### src/rtl/regfile_pkg.sv
// Shared types and constants for the multi-port integer register file.
package regfile_pkg;

  // Default geometry of the core's integer register file
  localparam int unsigned RF_WAD     = 5;
  localparam int unsigned RF_WD      = 32;
  localparam int unsigned RF_NRD     = 2;
  localparam int unsigned RF_DBG_REG = 10;

  // RISC-V ABI register indices
  localparam int unsigned X_ZERO = 0;
  localparam int unsigned X_RA   = 1;
  localparam int unsigned X_SP   = 2;
  localparam int unsigned X_GP   = 3;
  localparam int unsigned X_TP   = 4;
  localparam int unsigned X_T0   = 5;
  localparam int unsigned X_T1   = 6;
  localparam int unsigned X_T2   = 7;
  localparam int unsigned X_S0   = 8;
  localparam int unsigned X_S1   = 9;
  localparam int unsigned X_A0   = 10;
  localparam int unsigned X_A1   = 11;
  localparam int unsigned X_A2   = 12;
  localparam int unsigned X_A3   = 13;
  localparam int unsigned X_A4   = 14;
  localparam int unsigned X_A5   = 15;
  localparam int unsigned X_A6   = 16;
  localparam int unsigned X_A7   = 17;
  localparam int unsigned X_S2   = 18;
  localparam int unsigned X_S3   = 19;
  localparam int unsigned X_S4   = 20;
  localparam int unsigned X_S5   = 21;
  localparam int unsigned X_S6   = 22;
  localparam int unsigned X_S7   = 23;
  localparam int unsigned X_S8   = 24;
  localparam int unsigned X_S9   = 25;
  localparam int unsigned X_S10  = 26;
  localparam int unsigned X_S11  = 27;
  localparam int unsigned X_T3   = 28;
  localparam int unsigned X_T4   = 29;
  localparam int unsigned X_T5   = 30;
  localparam int unsigned X_T6   = 31;

  // Clear sequencer states
  typedef enum logic {
    CLEAR = 1'b0,
    RUN   = 1'b1
  } rf_state_e;

  // Number of registers for a given address width
  function automatic int unsigned rf_depth(input int unsigned wad);
    return 32'(1) << wad;
  endfunction

endpackage

### src/rtl/regfile_clear_seq.sv
// Post-reset clear sequencer: walks registers 1..2^WAD-1 one per cycle,
// then enters RUN and raises ready. Register 0 is never swept (hardwired zero).
module regfile_clear_seq
  import regfile_pkg::*;
#(
  parameter int unsigned WAD = RF_WAD
) (
  input  logic           clk,
  input  logic           rst_n,
  output logic           ready,
  output logic           clr_we_c,
  output logic [WAD-1:0] clr_addr_c
);

  localparam logic [WAD-1:0] PTR_FIRST = WAD'(1);
  localparam logic [WAD-1:0] PTR_LAST  = '1;

  rf_state_e      state_q, state_d;
  logic [WAD-1:0] ptr_q, ptr_d;

  // State register, sweep pointer and registered ready flag (sync reset)
  always_ff @(posedge clk) begin
    if (!rst_n) begin
      state_q <= CLEAR;
      ptr_q   <= PTR_FIRST;
      ready   <= 1'b0;
    end else begin
      state_q <= state_d;
      ptr_q   <= ptr_d;
      ready   <= (state_d == RUN);
    end
  end

  // Next state: advance pointer through the sweep, stop at the last register
  always_comb begin
    state_d = state_q;
    ptr_d   = ptr_q;
    unique case (state_q)
      CLEAR: begin
        if (ptr_q == PTR_LAST) begin
          state_d = RUN;
        end else begin
          ptr_d = ptr_q + WAD'(1);
        end
      end
      RUN: begin
        state_d = RUN;
      end
      default: begin
        state_d = CLEAR;
        ptr_d   = PTR_FIRST;
      end
    endcase
  end

  // Outputs: zero-write request for the current pointer while sweeping
  always_comb begin
    clr_we_c   = 1'b0;
    clr_addr_c = ptr_q;
    if (state_q == CLEAR) begin
      clr_we_c = 1'b1;
    end
  end

endmodule

### src/rtl/regfile_mp.sv
// Multi-read-port integer register file with hardwired x0, debug tap and
// post-reset clear sweep. Optional same-cycle write-to-read forwarding is
// enabled by defining REGFILE_BYPASS_EN.
module regfile_mp
  import regfile_pkg::*;
#(
  parameter int unsigned WAD     = RF_WAD,
  parameter int unsigned WD      = RF_WD,
  parameter int unsigned NRD     = RF_NRD,
  parameter int unsigned DBG_REG = RF_DBG_REG
) (
  input  logic                    clk,
  input  logic                    rst_n,
  input  logic                    RegWrite,
  input  logic [WAD-1:0]          AdIn,
  input  logic [WD-1:0]           DIn,
  input  logic [NRD-1:0][WAD-1:0] AdOut,
  output logic [NRD-1:0][WD-1:0]  DOut,
  output logic [WD-1:0]           A0,
  output logic                    Ready
);

  localparam int unsigned    DEPTH    = rf_depth(WAD);
  localparam logic [WAD-1:0] DBG_ADDR = WAD'(DBG_REG);

  logic [WD-1:0]  mem [DEPTH];
  logic           clr_we_c;
  logic [WAD-1:0] clr_addr_c;
  logic           port_we_c;

  regfile_clear_seq #(
    .WAD (WAD)
  ) u_clear_seq (
    .clk        (clk),
    .rst_n      (rst_n),
    .ready      (Ready),
    .clr_we_c   (clr_we_c),
    .clr_addr_c (clr_addr_c)
  );

  // Port write commits only in RUN, outside reset, and never to x0
  always_comb begin
    port_we_c = 1'b0;
    if (rst_n && Ready && RegWrite && (AdIn != '0)) begin
      port_we_c = 1'b1;
    end
  end

  // Storage write mux: sweep zeroing has priority, reset edges leave array untouched
  always_ff @(posedge clk) begin
    if (rst_n) begin
      if (clr_we_c) begin
        mem[clr_addr_c] <= '0;
      end else if (port_we_c) begin
        mem[AdIn] <= DIn;
      end
    end
  end

  // Read ports: zero while sweeping or for x0, optional forwarding of the committing write
  always_comb begin
    DOut = '0;
    for (int unsigned i = 0; i < NRD; i++) begin
      if (Ready && (AdOut[i] != '0)) begin
        DOut[i] = mem[AdOut[i]];
`ifdef REGFILE_BYPASS_EN
        if (port_we_c && (AdOut[i] == AdIn)) begin
          DOut[i] = DIn;
        end
`endif
      end
    end
  end

  // Debug tap: stored value only, never forwarded
  always_comb begin
    A0 = '0;
    if (Ready && (DBG_ADDR != '0)) begin
      A0 = mem[DBG_ADDR];
    end
  end

endmodule

### config.mk
export PLATFORM = asap7
export DESIGN_NAME = regfile_mp
export DESIGN_NICKNAME = d
export VERILOG_FILES = /design/src/rtl/regfile_pkg.sv /design/src/rtl/regfile_clear_seq.sv /design/src/rtl/regfile_mp.sv
export SDC_FILE = /design/constraint.sdc
export NUM_CORES = 1
export LEC_CHECK = 0
export BUFFER_PORTS_ARGS = -buffer_cell BUFx3_ASAP7_75t_R
export CAP_MARGIN = 15
export CORE_MARGIN = 1
export CORE_UTILIZATION = 50
export CORNER = BC
export DETAILED_ROUTE_END_ITERATION = 8
export PLACE_DENSITY_LB_ADDON = 0.2
export SYNTH_ARGS = -nofsm -noshare
export SYNTH_HDL_FRONTEND = slang
export SYNTH_HIERARCHICAL = 1
export SYNTH_MINIMUM_KEEP_SIZE = 0
export SYNTH_SLANG_ARGS = --single-unit
### constraint.sdc
# times in ps, capacitances in fF
create_clock -name clk -period 1010 [get_ports clk]
set_input_delay 252.5 -clock clk [delete_from_list [all_inputs] [get_ports clk]]
set_output_delay 252.5 -clock clk [all_outputs]
set_load 0.5 [all_outputs]
Word-level counts from Yosys, hierarchy flattened
Memories as Yosys holds them, arrays and structs flattened.
Cells that the tools add are included.
{"block": "classes", "muxes": 16, "eq_ne": 1, "magnitude_cmp": 0, "n_shift": 0, "reduce_logical": 10, "mul": 0, "bitwise_logic": 2, "n_addsub": 1, "div_mod_pow": 0}
{"cell": "32-bit 2-to-1 mux", "count": 4}
{"cell": "32-bit OR reduction", "count": 1}
{"cell": "5-bit nonzero test", "count": 3}
{"cell": "1-bit 2-to-1 mux", "count": 10}
{"cell": "5-bit by 1-bit adder with 5-bit output (second input constant)", "count": 1}
{"cell": "5-bit == test (second input constant)", "count": 1}
{"cell": "1-bit logical AND", "count": 5}
{"cell": "5-bit 2-to-1 mux", "count": 1}
{"cell": "1-bit NOT", "count": 2}
{"cell": "1-bit case mux with 2 select lines", "count": 1}
{"cell": "2-bit AND reduction", "count": 1}
{"block": "totals", "rom_bits": 0, "n_memories": 1, "latchBits": 0, "input_bits": 50, "ff_bits": 6, "ram_bits": 1024}
{"name": "mem", "depth": 32, "word_bits": 32, "rd": 3, "rd_clocked_by_memory_dff": 0, "wr": 1, "line": "regfile_mp.sv:26", "text": "logic [WD-1:0] mem [DEPTH];"}

Longest topological paths before layout
Gate-level depths: netlist of the first run.
{"block": "depth", "depth_word": 10, "mapped_depth": 13, "ltp_nobuf": 7}

Cells and area by module
Netlist of the first run, hierarchy kept.
{"mod": "regfile_mp", "cells_each": 7421, "n_inst": 1, "area_per_inst_um2": 878.022, "seq_area_each_um2": 298.598}
{"mod": "regfile_clear_seq", "cells_each": 30, "n_inst": 1, "area_per_inst_um2": 4.097, "seq_area_each_um2": 1.750}

Worst setup path after synthesis of the first run
Ideal clock, no wire load.
{"block": "synth_path", "path_type": "input port to output port", "start": "input port AdOut[0] (netlist bit)", "end": "output port DOut[26] (netlist bit)", "path_stages": 8, "path_slack_ps": 311.1, "t_arrival_ps": 446.4, "required_time_ps": 757.5, "cell_sequence": "BUFx2 BUFx2 BUFx2 BUFx2 OA211x2 OR3x1 AO33x2 OA21x2"}
{"item": "start, declared", "line": "regfile_mp.sv:17", "text": "input logic [NRD-1:0][WAD-1:0] AdOut,"}
{"item": "end, declared", "line": "regfile_mp.sv:18", "text": "output logic [NRD-1:0][WD-1:0] DOut,"}

==> results.sh, run 1 <==
export IMPL_track_usage_pct=15.50
export IMPL_cts_inserted_buffers=54
export IMPL_fillCellCount=9018
export IMPL_path_buf_inv=3
export IMPL_r2r_start="u_clear_seq/state_q$_SDFF_PN0_"
export IMPL_cp_end_kind="output port"
export IMPL_gr_usage_m4_pct=3.492
export IMPL_yosys_area_share_xor_xnor_pct=0
export IMPL_netlist_instances=7451
export IMPL_drtPass1Iterations=5
export IMPL_diodes=0
export IMPL_timing_setup_tns_ps=0
export IMPL_ios=147
export IMPL_clock_sinks=1030
export IMPL_ir_drop_uv=2262
export IMPL_critical_path_required_ps=758
export IMPL_dieArea_um2=1936
export IMPL_synthArstFlopShare_pct=0
export IMPL_die_h_um=44.00
export IMPL_grt_pass1_wl_mm=36.72
export IMPL_grtUsagem3_pct=31.82
export IMPL_worst_hold_slack_ps=37.54
export IMPL_worstMarginPinSlew_ps=326.6
export IMPL_ys_seq_area_share_pct=34.05
export IMPL_crit_slowest_cell="OA211x2"
export IMPL_worstPathArrival_ps=626
export IMPL_cts_root_buf="BUFx8"
export IMPL_cts_hold_buf=0
export IMPL_grt_pass1_vias=56930
export IMPL_cts_resized=0
export IMPL_seqPwrFrac_pct=48.7
export IMPL_synth_comb_area_leader="compound AO/OA/AOI/OAI gates"
export IMPL_worstSetupPathType="in2out"
export IMPL_wire_per_inst_um=3.529
export IMPL_max_freq_mhz=1138
export IMPL_gr_max_usage_layer="M2"
export IMPL_drv_slew=22
export IMPL_drive_above_1_share_pct=36.30
export IMPL_power_frac_comb_pct=22.9
export IMPL_crit_family="compound AO/OA/AOI/OAI gates"
export IMPL_ys_ff_latch=1030
export IMPL_total_power_w=0.004312
export IMPL_grt_use_m2_pct=38.13
export IMPL_p_leak_nw=616.0
export IMPL_final_common_cell="NAND2x1"
export IMPL_drc_errors=0
export IMPL_synth_flop_cell="DFFHQNx1"
export IMPL_pre_cts_slack_ps=183.4
export IMPL_slew_headroom_pct=-2.068
export IMPL_htree_levels=2
export IMPL_clkSlewWorstSetupHoldPaths_ps=14
export IMPL_startpoint="AdOut[5]"
export IMPL_syn_cell_area_um2=882.1
export IMPL_synth_simple_area_share_pct=26.44
export IMPL_clk_insertion_delay_late_ps=86
export IMPL_ctsLongestPathBuffers=3
export IMPL_synth_cell_types=38
export IMPL_layout_common_cells="NAND2x1, DFFHQNx1, OA21x2"
export IMPL_postCtsSetupBuffers=0
export IMPL_rsz0062_at_grt="false"
export IMPL_worst_path_largest_cell_delay_ps=88
export IMPL_nets=7060
export IMPL_path_cells="BUFx12, BUFx6f, OA211x2, AO21x1, OA21x2, AO32x1, OA21x2, BUFx3"
export IMPL_p_int_w=0.003109
export IMPL_synthAdderAreaFrac_pct=0
export IMPL_syn_nets=7501
export IMPL_switching_share_pct=27.89
export IMPL_coreArea_um2=1756
export IMPL_critPathLaunchType="primary input"
export IMPL_outcome="finished, violations left"
export IMPL_drt_iter0_drc=1759
export IMPL_gp_congestion=0.5882
export IMPL_synth_compound_area_share_pct=29.94
export IMPL_max_cap_violations=0
export IMPL_grt_max_degree=118
export IMPL_fin_skew_ps=8.556
export IMPL_final_core_util_pct=50.33
export IMPL_pwr_share_clk_pct=28.4
export IMPL_start_util_pct=50.24
export IMPL_rows=155
export IMPL_violations="max-slew violations"
export IMPL_die_width_um=44.00
export IMPL_vias_per_cell=9.318
export IMPL_reg2reg_depth=10
export IMPL_rrSetupSlack_ps=387
export IMPL_finalSetupViolations=0
export IMPL_r2r_end="mem[29][27]$_DFFE_PP_"
export IMPL_grt_overflow=0
export IMPL_yosys_warnings=33
export IMPL_hold_class="reg2reg"
export IMPL_wl_mm=26.27
export IMPL_cts_tree="done"
export IMPL_period_minus_slack_ps=878.6
export IMPL_fin_ws_ps=131.4
export IMPL_crit_fanout=117
export IMPL_crit_end="DOut[34]"
export IMPL_area_growth_pct=0.1835
export IMPL_crit_path_frequent_cell="OA21x2"
export IMPL_syn_mean_instance_area_um2=0.1184
export IMPL_dpl_hpwl_mm=15.47
export IMPL_cp_depth=8
export IMPL_io_buffers=146
export IMPL_antenna_left=0
export IMPL_p_switching_w=0.001203
export IMPL_period_share_pct=86.99
export IMPL_num_vias=69370
export IMPL_pwr_density_cell_nw_per_um2=4879
export IMPL_finalHoldViolCount=0
[through the flow]
step	instances	instance area, µm²
2_1_floorplan	7451	882.1
6_report	7444	883.7
3_5_place_dp	7342	859.7
4_1_cts	7444	883.7
5_1_grt	7444	883.7
3_3_place_gp	7342	859.7
[worst register-to-register path, delay by kind of cell (launching register included)]
| kind | cells | stage delay, ps |
|---|---|---|
| AO/OA/AOI/OAI | 2 | 56 |
| AND/OR/NAND/NOR | 4 | 292 |
| flip-flops | 1 | 78 |
| buffers and inverters | 4 | 192 |
[cell usage after synthesis (3+ instances only)]
library cell | number | area, µm²
AO211x2 | 9 | 2.100
AO21x1 | 389 | 34.03
OA21x2 | 1000 | 102.1
INVx1 | 563 | 24.63
AND5x1 | 6 | 0.6998
AO33x2 | 16 | 2.333
OR2x2 | 38 | 3.324
NOR3x1 | 3 | 0.4811
AO32x1 | 23 | 2.683
AND3x1 | 59 | 5.161
BUFx12f | 6 | 1.575
OR5x1 | 7 | 0.8165
BUFx3 | 102 | 8.923
OA33x2 | 35 | 5.103
AOI211x1 | 13 | 2.274
AOI221x1 | 3 | 0.6124
OAI22x1 | 10 | 1.458
OAI21x1 | 6 | 0.6998
OA211x2 | 919 | 107.2
OR3x1 | 411 | 35.95
BUFx6f | 20 | 2.916
AND2x2 | 143 | 12.51
NOR2x1 | 158 | 13.82
AND4x2 | 3 | 0.3499
AO221x1 | 11 | 1.604
NAND2x1 | 1754 | 153.4
AOI21x1 | 10 | 1.166
OR4x1 | 23 | 2.347
BUFx2 | 633 | 46.15
AND4x1 | 38 | 3.878
DFFHQNx1 | 1030 | 300.3
[per-layer routing]
layer,vias to the layer above,wire length (µm)
M1,24460,-
M4,410,3600
M5,10,488
M2,38840,9558
M7,-,0
M3,5647,12610
M6,0,9
[area by class of cell]
cell class	count	area (µm²)	share of cell area, %
Timing Repair Buffer	264	25.40	2.874
Tap cell	388	11.31	1.280
Clock inverter	14	1.094	0.1237
Inverter	566	24.96	2.824
Clock buffer	88	22.93	2.595
Sequential cell	1030	300.3	33.99
Multi-Input combinational cell	5094	497.7	56.32
[registers in the layout, summed over array words and instances (netlist names)]
register / count
mem: 1024
u_clear_seq/clr_addr_c: 5
u_clear_seq/state_q: 1
[worst min-delay path by stage]
stage	depth (start not counted)	from	to
finish	1	mem[0][10]$_DFFE_PP_	mem[0][10]$_DFFE_PP_
global route	1	mem[0][26]$_DFFE_PP_	mem[0][26]$_DFFE_PP_
CTS	1	mem[0][6]$_DFFE_PP_	mem[0][6]$_DFFE_PP_
detailed placement	1	mem[0][10]$_DFFE_PP_	mem[0][10]$_DFFE_PP_
global placement	1	mem[0][5]$_DFFE_PP_	mem[0][5]$_DFFE_PP_
floorplan	1	mem[0][10]$_DFFE_PP_	mem[0][10]$_DFFE_PP_
[power by group through the flow]
stage	sequential [W]	clock [W]	combinational (W)
after floorplan	0.00214	0	0.000881
after global placement	0.00216	0	0.000961
after detailed placement	0.00216	0	0.000966
after CTS	0.00210	0.00122	0.000970
after global routing	0.00211	0.00126	0.00102
final	0.00210	0.00122	0.000986
[logic make-up (layout without fill, tap and decap cells)]
logic type             count (synthesis)  after routing
buffers and inverters               1327            932
DFF                                 1030           1030
and+or+nand+nor                     2646           2646
AOI/OAI and AO/OA                   2448           2448
Power figures use the tool's default switching activity.
==> run 2: changes to the inputs <==
--- a/config.mk
+++ b/config.mk
@@ -5,13 +5,14 @@
 export SDC_FILE = /design/constraint.sdc
 export NUM_CORES = 1
 export LEC_CHECK = 0
+export ABC_AREA = 1
 export BUFFER_PORTS_ARGS = -buffer_cell BUFx3_ASAP7_75t_R
 export CAP_MARGIN = 15
 export CORE_MARGIN = 1
 export CORE_UTILIZATION = 50
 export CORNER = BC
 export DETAILED_ROUTE_END_ITERATION = 8
-export PLACE_DENSITY_LB_ADDON = 0.2
+export PLACE_DENSITY = 0.68
 export SYNTH_ARGS = -nofsm -noshare
 export SYNTH_HDL_FRONTEND = slang
 export SYNTH_HIERARCHICAL = 1
==> results.sh, run 2 <==
export IMPL_crit_fanout=77
export IMPL_drv_slew=29
export IMPL_largest_reg_flops=1024
export IMPL_die_width_um=49.57
export IMPL_pre_cts_slack_ps=148.4
export IMPL_syn_cell_area_um2=1131
export IMPL_stdcell_area_um2=1145
export IMPL_synthArstFlopShare_pct=0
export IMPL_p_switching_w=0.001086
export IMPL_cts_hold_buf=0
export IMPL_ctsLongestPathBuffers=3
export IMPL_layout_common_cells="OAI21x1, DFFHQNx1, INVx1"
export IMPL_clock_sinks=1030
export IMPL_critical_path_required_ps=758
export IMPL_p_leak_nw=696.0
export IMPL_ios=147
export IMPL_cts_tree="done"
export IMPL_ir_drop_uv=2496
export IMPL_track_usage_pct=16.28
export IMPL_slew_headroom_pct=-3.968
export IMPL_critPathLaunchType="primary input"
export IMPL_power_frac_comb_pct=18.1
export IMPL_htree_levels=2
export IMPL_cts_root_buf="BUFx16f"
export IMPL_cp_end_kind="output port"
export IMPL_postCtsSetupBuffers=0
export IMPL_vias_per_cell=9.245
export IMPL_fillCellCount=11140
export IMPL_grt_pass1_wl_mm=48.71
export IMPL_num_vias=86840
export IMPL_fin_skew_ps=9.087
export IMPL_dpl_hpwl_mm=20.54
export IMPL_drc_errors=0
export IMPL_gp_congestion=0.5905
export IMPL_synth_cell_types=24
export IMPL_cts_inserted_buffers=56
export IMPL_worstSetupPathType="in2out"
export IMPL_max_cap_violations=0
export IMPL_io_buffers=146
export IMPL_worstMarginPinSlew_ps=332.7
export IMPL_nets=8960
export IMPL_seqPwrFrac_pct=40.7
export IMPL_grt_pass1_vias=76390
export IMPL_coreArea_um2=2245
export IMPL_wire_per_inst_um=3.645
export IMPL_grt_overflow=0
export IMPL_ys_top_cells_by_area="DFFHQNx1, OAI21x1, NAND3x1"
export IMPL_largest_register="mem"
export IMPL_synth_flop_cell="DFFHQNx1"
export IMPL_fin_ws_ps=83.62
export IMPL_outcome="finished, violations left"
export IMPL_grt_max_degree=107
export IMPL_yosys_area_top_type="DFFHQNx1"
export IMPL_hold_class="reg2reg"
export IMPL_clkSlewWorstSetupHoldPaths_ps=14
export IMPL_timing_setup_tns_ps=0
export IMPL_netlist_instances=9444
export IMPL_start_util_pct=50.39
export IMPL_drt_iter0_drc=1469
export IMPL_ys_ff_latch=1030
export IMPL_wl_mm=34.24
export IMPL_diodes=0
export IMPL_die_h_um=49.57
export IMPL_period_minus_slack_ps=926.4
export IMPL_syn_mean_instance_area_um2=0.1198
export IMPL_ys_seq_area_share_pct=26.55
export IMPL_yosysMostFrequentCell="OAI21x1"
export IMPL_switching_share_pct=28.69
export IMPL_antenna_left=0
export IMPL_violations="max-slew violations"
export IMPL_clk_insertion_delay_late_ps=81
export IMPL_yosys_warnings=33
export IMPL_drtPass1Iterations=6
export IMPL_yosys_area_top_type_share_pct=26.55
export IMPL_rsz0062_at_grt="false"
export IMPL_rows=175
export IMPL_cts_resized=0
export IMPL_finalSetupViolations=0
export IMPL_pwr_density_cell_nw_per_um2=3307
export IMPL_syn_nets=9494
export IMPL_p_int_w=0.002698
export IMPL_period_share_pct=91.72
export IMPL_final_common_cell="OAI21x1"
export IMPL_total_power_w=0.003785
export IMPL_finalHoldViolCount=0
export IMPL_dieArea_um2=2457
export IMPL_worstPathArrival_ps=674
export IMPL_drive_above_1_share_pct=13.00
export IMPL_max_freq_mhz=1079
export IMPL_ys_top_cells_by_count="OAI21x1, DFFHQNx1, INVx1, AO21x1, NAND2x1"
export IMPL_place_area_um2=1111
export IMPL_pwr_share_clk_pct=41.2
export IMPL_area_growth_pct=1.156
==> run 2: changes by cell type after synthesis, moves of 411 or more <==
cell     delta
NAND2x1   -813
OAI21x1  +1278
NOR2x1    +431
INVx1     +463
AOI21x1   +667
OA211x2   -919
AO21x1    +611
NAND3x1   +808
OR3x1     -411
OA21x2    -580
==> run 2: area by class of cell <==
type                            count  area [µm²]  area share [%]
Clock inverter                      8      0.9477         0.08280
Clock buffer                       96       32.16           2.810
Tap cell                          438       12.77           1.116
Multi-Input combinational cell   6371       710.6           62.09
Inverter                         1030       45.33           3.961
Timing Repair Buffer              421       42.34           3.699
Sequential cell                  1030       300.3           26.24
==> run 2: final timing paths <==
| kind | slack, ps | cells after the start | end | start |
|---|---|---|---|---|
| setup / recovery | 84 | 11 | DOut[25] | AdOut[1] |
| hold / removal | 36 | 1 | mem[0][29]$_DFFE_PP_ | mem[0][29]$_DFFE_PP_ |
| setup reg to reg | 465 | 10 | mem[25][28]$_DFFE_PP_ | u_clear_seq/state_q$_SDFF_PN0_ |
| hold reg to reg | 36 | 1 | mem[0][29]$_DFFE_PP_ | mem[0][29]$_DFFE_PP_ |
==> run 2: stage by stage <==
stage | cells | hold WS, ps | utilization, %
after floorplan | 9444 | 34.13 | -
after global placement | 9290 | 34.84 | 49.50
after detailed placement | 9290 | 35.54 | 49.50
after CTS | 9394 | 35.83 | 50.97
after global routing | 9394 | 37.01 | 50.97
final | 9394 | 35.81 | 50.97
==> run 2: critical path, cell delays in order <==
cell     delay, ps
BUFx8           27
INVx3           80
BUFx6f          52
AO21x1          32
AO21x1          17
NAND2x1         10
OAI21x1          9
NOR2x1          13
NOR2x1          14
NOR2x1          23
BUFx3           20
==> run 2: power groups by stage <==
stage | logic [W] | registers [W] | clock network (W)
after floorplan | 0.000557 | 0.00159 | 0
after global placement | 0.000664 | 0.00159 | 0
after detailed placement | 0.000667 | 0.00159 | 0
after CTS | 0.000667 | 0.00154 | 0.00155
after global routing | 0.000695 | 0.00154 | 0.00160
final | 0.000686 | 0.00154 | 0.00156
==> run 2: cell families after synthesis <==
group	Yosys count	share of synthesized area (%)
XOR/XNOR	1	0.01417
AND/OR/NAND/NOR	2796	28.14
flip-flops	1030	26.55
AO/OA/AOI/OAI	3574	34.47
buffers and inverters	2043	10.83
==> run 2: routing by layer <==
layer / wire, µm / track usage (%)
M5: 814 / 2.635
M4: 5294 / 5.484
M3: 16820 / 33.94
M7: 2 / 0
M6: 21 / 0
M2: 11290 / 37.05
==> run 3: changes to the inputs <==
--- a/config.mk
+++ b/config.mk
@@ -5,7 +5,7 @@
 export SDC_FILE = /design/constraint.sdc
 export NUM_CORES = 1
 export LEC_CHECK = 0
-export ABC_AREA = 1
+export ABC_AREA = 0
 export BUFFER_PORTS_ARGS = -buffer_cell BUFx3_ASAP7_75t_R
 export CAP_MARGIN = 15
 export CORE_MARGIN = 1
@@ -13,6 +13,7 @@
 export CORNER = BC
 export DETAILED_ROUTE_END_ITERATION = 8
 export PLACE_DENSITY = 0.68
+export SETUP_SLACK_MARGIN = 40.0
 export SYNTH_ARGS = -nofsm -noshare
 export SYNTH_HDL_FRONTEND = slang
 export SYNTH_HIERARCHICAL = 1
==> results.sh, run 3 (synthesis results as in run 1) <==
export IMPL_finalHoldViolCount=0
export IMPL_dieArea_um2=1936
export IMPL_worstPathArrival_ps=643
export IMPL_clock_sinks=1030
export IMPL_start_util_pct=50.24
export IMPL_grt_overflow=0
export IMPL_hold_path_startpoint="mem[0][22]$_DFFE_PP_"
export IMPL_track_usage_pct=15.24
export IMPL_die_width_um=44.00
export IMPL_finalSetupViolations=0
export IMPL_dpl_hpwl_mm=15.24
export IMPL_outcome="finished, violations left"
export IMPL_startpoint="AdOut[1]"
export IMPL_largest_reg_flops=1024
export IMPL_drive_above_1_share_pct=36.34
export IMPL_max_cap_violations=0
export IMPL_fin_cells=7449
export IMPL_clkSlewWorstSetupHoldPaths_ps=15
export IMPL_htree_levels=2
export IMPL_vias_per_cell=9.259
export IMPL_drc_errors=0
export IMPL_gp_congestion=0.5880
export IMPL_area_growth_pct=0.3918
export IMPL_postCtsSetupBuffers=0
export IMPL_period_share_pct=88.71
export IMPL_critical_path_required_ps=758
export IMPL_fin_skew_ps=11.13
export IMPL_drt_iter0_drc=1834
export IMPL_pwr_density_cell_nw_per_um2=4882
export IMPL_nets=7068
export IMPL_largest_register="mem"
export IMPL_coreArea_um2=1756
export IMPL_wl_m2_mm=9.270
export IMPL_cts_hold_buf=0
export IMPL_stdcell_area_um2=885.6
export IMPL_violations="max-slew violations"
export IMPL_rrSetupSlack_ps=358
export IMPL_final_common_cell="NAND2x1"
export IMPL_grt_pass1_vias=56770
export IMPL_pwr_share_clk_pct=28.7
export IMPL_die_h_um=44.00
export IMPL_p_int_w=0.003124
export IMPL_wl_mm=25.81
export IMPL_switching_share_pct=27.73
export IMPL_reg2reg_depth=8
export IMPL_ir_drop_uv=2241
export IMPL_period_minus_slack_ps=895.9
export IMPL_drv_slew=66
export IMPL_wl_m3_mm=12.08
export IMPL_cts_root_buf="BUFx8"
export IMPL_grt_pass1_wl_mm=36.21
export IMPL_slew_headroom_pct=-13.19
export IMPL_drtPass1Iterations=5
export IMPL_p_switching_w=0.001199
export IMPL_max_freq_mhz=1116
export IMPL_worstMarginPinSlew_ps=362.2
export IMPL_power_frac_comb_pct=22.7
export IMPL_wl_m4_mm=3.800
export IMPL_dp_cells=7348
export IMPL_cts_inserted_buffers=55
export IMPL_clk_insertion_delay_late_ps=87
export IMPL_rsz0062_at_grt="false"
export IMPL_cts_tree="done"
export IMPL_cts_resized=0
export IMPL_cp_end_kind="output port"
export IMPL_r2r_start="u_clear_seq/state_q$_SDFF_PN0_"
export IMPL_r2r_end="mem[13][19]$_DFFE_PP_"
export IMPL_grt_max_degree=122
export IMPL_rows=155
export IMPL_highest_signal_layer="M6"
export IMPL_critPathLaunchType="primary input"
export IMPL_timing_setup_tns_ps=0
export IMPL_p_leak_nw=617.6
export IMPL_diodes=0
export IMPL_crit_end="DOut[8]"
export IMPL_layout_common_cells="NAND2x1, DFFHQNx1, OA21x2"
export IMPL_crit_fanout=108
export IMPL_hold_class="reg2reg"
export IMPL_seqPwrFrac_pct=48.6
export IMPL_antenna_left=0
export IMPL_ctsLongestPathBuffers=3
export IMPL_place_area_um2=860.6
export IMPL_wire_per_inst_um=3.465
export IMPL_num_vias=68970
export IMPL_worstSetupPathType="in2out"
export IMPL_io_buffers=146
export IMPL_ios=147
export IMPL_final_core_util_pct=50.43
run 3: through the flow:
step	total power, W	hold WS, ps	worst slack (ps)
after floorplan	0.003021	35.99	311.1
after global placement	0.003112	37.03	140.1
after detailed placement	0.003118	36.89	136.2
after CTS	0.004306	37.38	136.7
after global routing	0.004407	37.81	111.7
final	0.004323	37.48	114.1
run 3: cell type report:
class | instances | area, µm²
sequential | 1030 | 300.3
clock buffer | 92 | 23.65
tap | 388 | 11.31
clock inverter | 8 | 1.021
inverter | 566 | 24.96
timing repair buffer | 271 | 26.59
multi-input combinational | 5094 | 497.7
fill | 9009 | 870.4
run 3: worst min-delay path by stage:
stage                      endpoint  slack (ps)  cells after the start
2_1_floorplan  mem[0][10]$_DFFE_PP_          36                      1
3_3_place_gp    mem[0][4]$_DFFE_PP_          37                      1
3_5_place_dp    mem[0][9]$_DFFE_PP_          37                      1
4_1_cts        mem[0][22]$_DFFE_PP_          37                      1
5_1_grt        mem[0][22]$_DFFE_PP_          38                      1
6_report       mem[0][22]$_DFFE_PP_          37                      1
run 3: layer usage:
metal | up-vias | GRT usage (%)
M7 | - | 0
M6 | 0 | 0
M5 | 6 | 2.573
M4 | 436 | 4.055
M3 | 5708 | 30.41
M2 | 38350 | 37.30
M1 | 24470 | -
run 3: critical path, cell delays in order:
cell	delay, ps
BUFx6f	38
INVx3	92
BUFx6f	51
OA211x2	46
OR3x1	21
OA211x2	26
OR3x1	25
AND4x1	18
BUFx3	14
run 3: power groups by stage:
| stage | combinational, W | clock [W] | sequential, W |
|---|---|---|---|
| global placement | 0.000957 | 0 | 0.00215 |
| detailed placement | 0.000963 | 0 | 0.00215 |
| global route | 0.00102 | 0.00128 | 0.00211 |
| floorplan | 0.000881 | 0 | 0.00214 |
| finish | 0.000983 | 0.00124 | 0.00210 |
| CTS | 0.000967 | 0.00124 | 0.00210 |
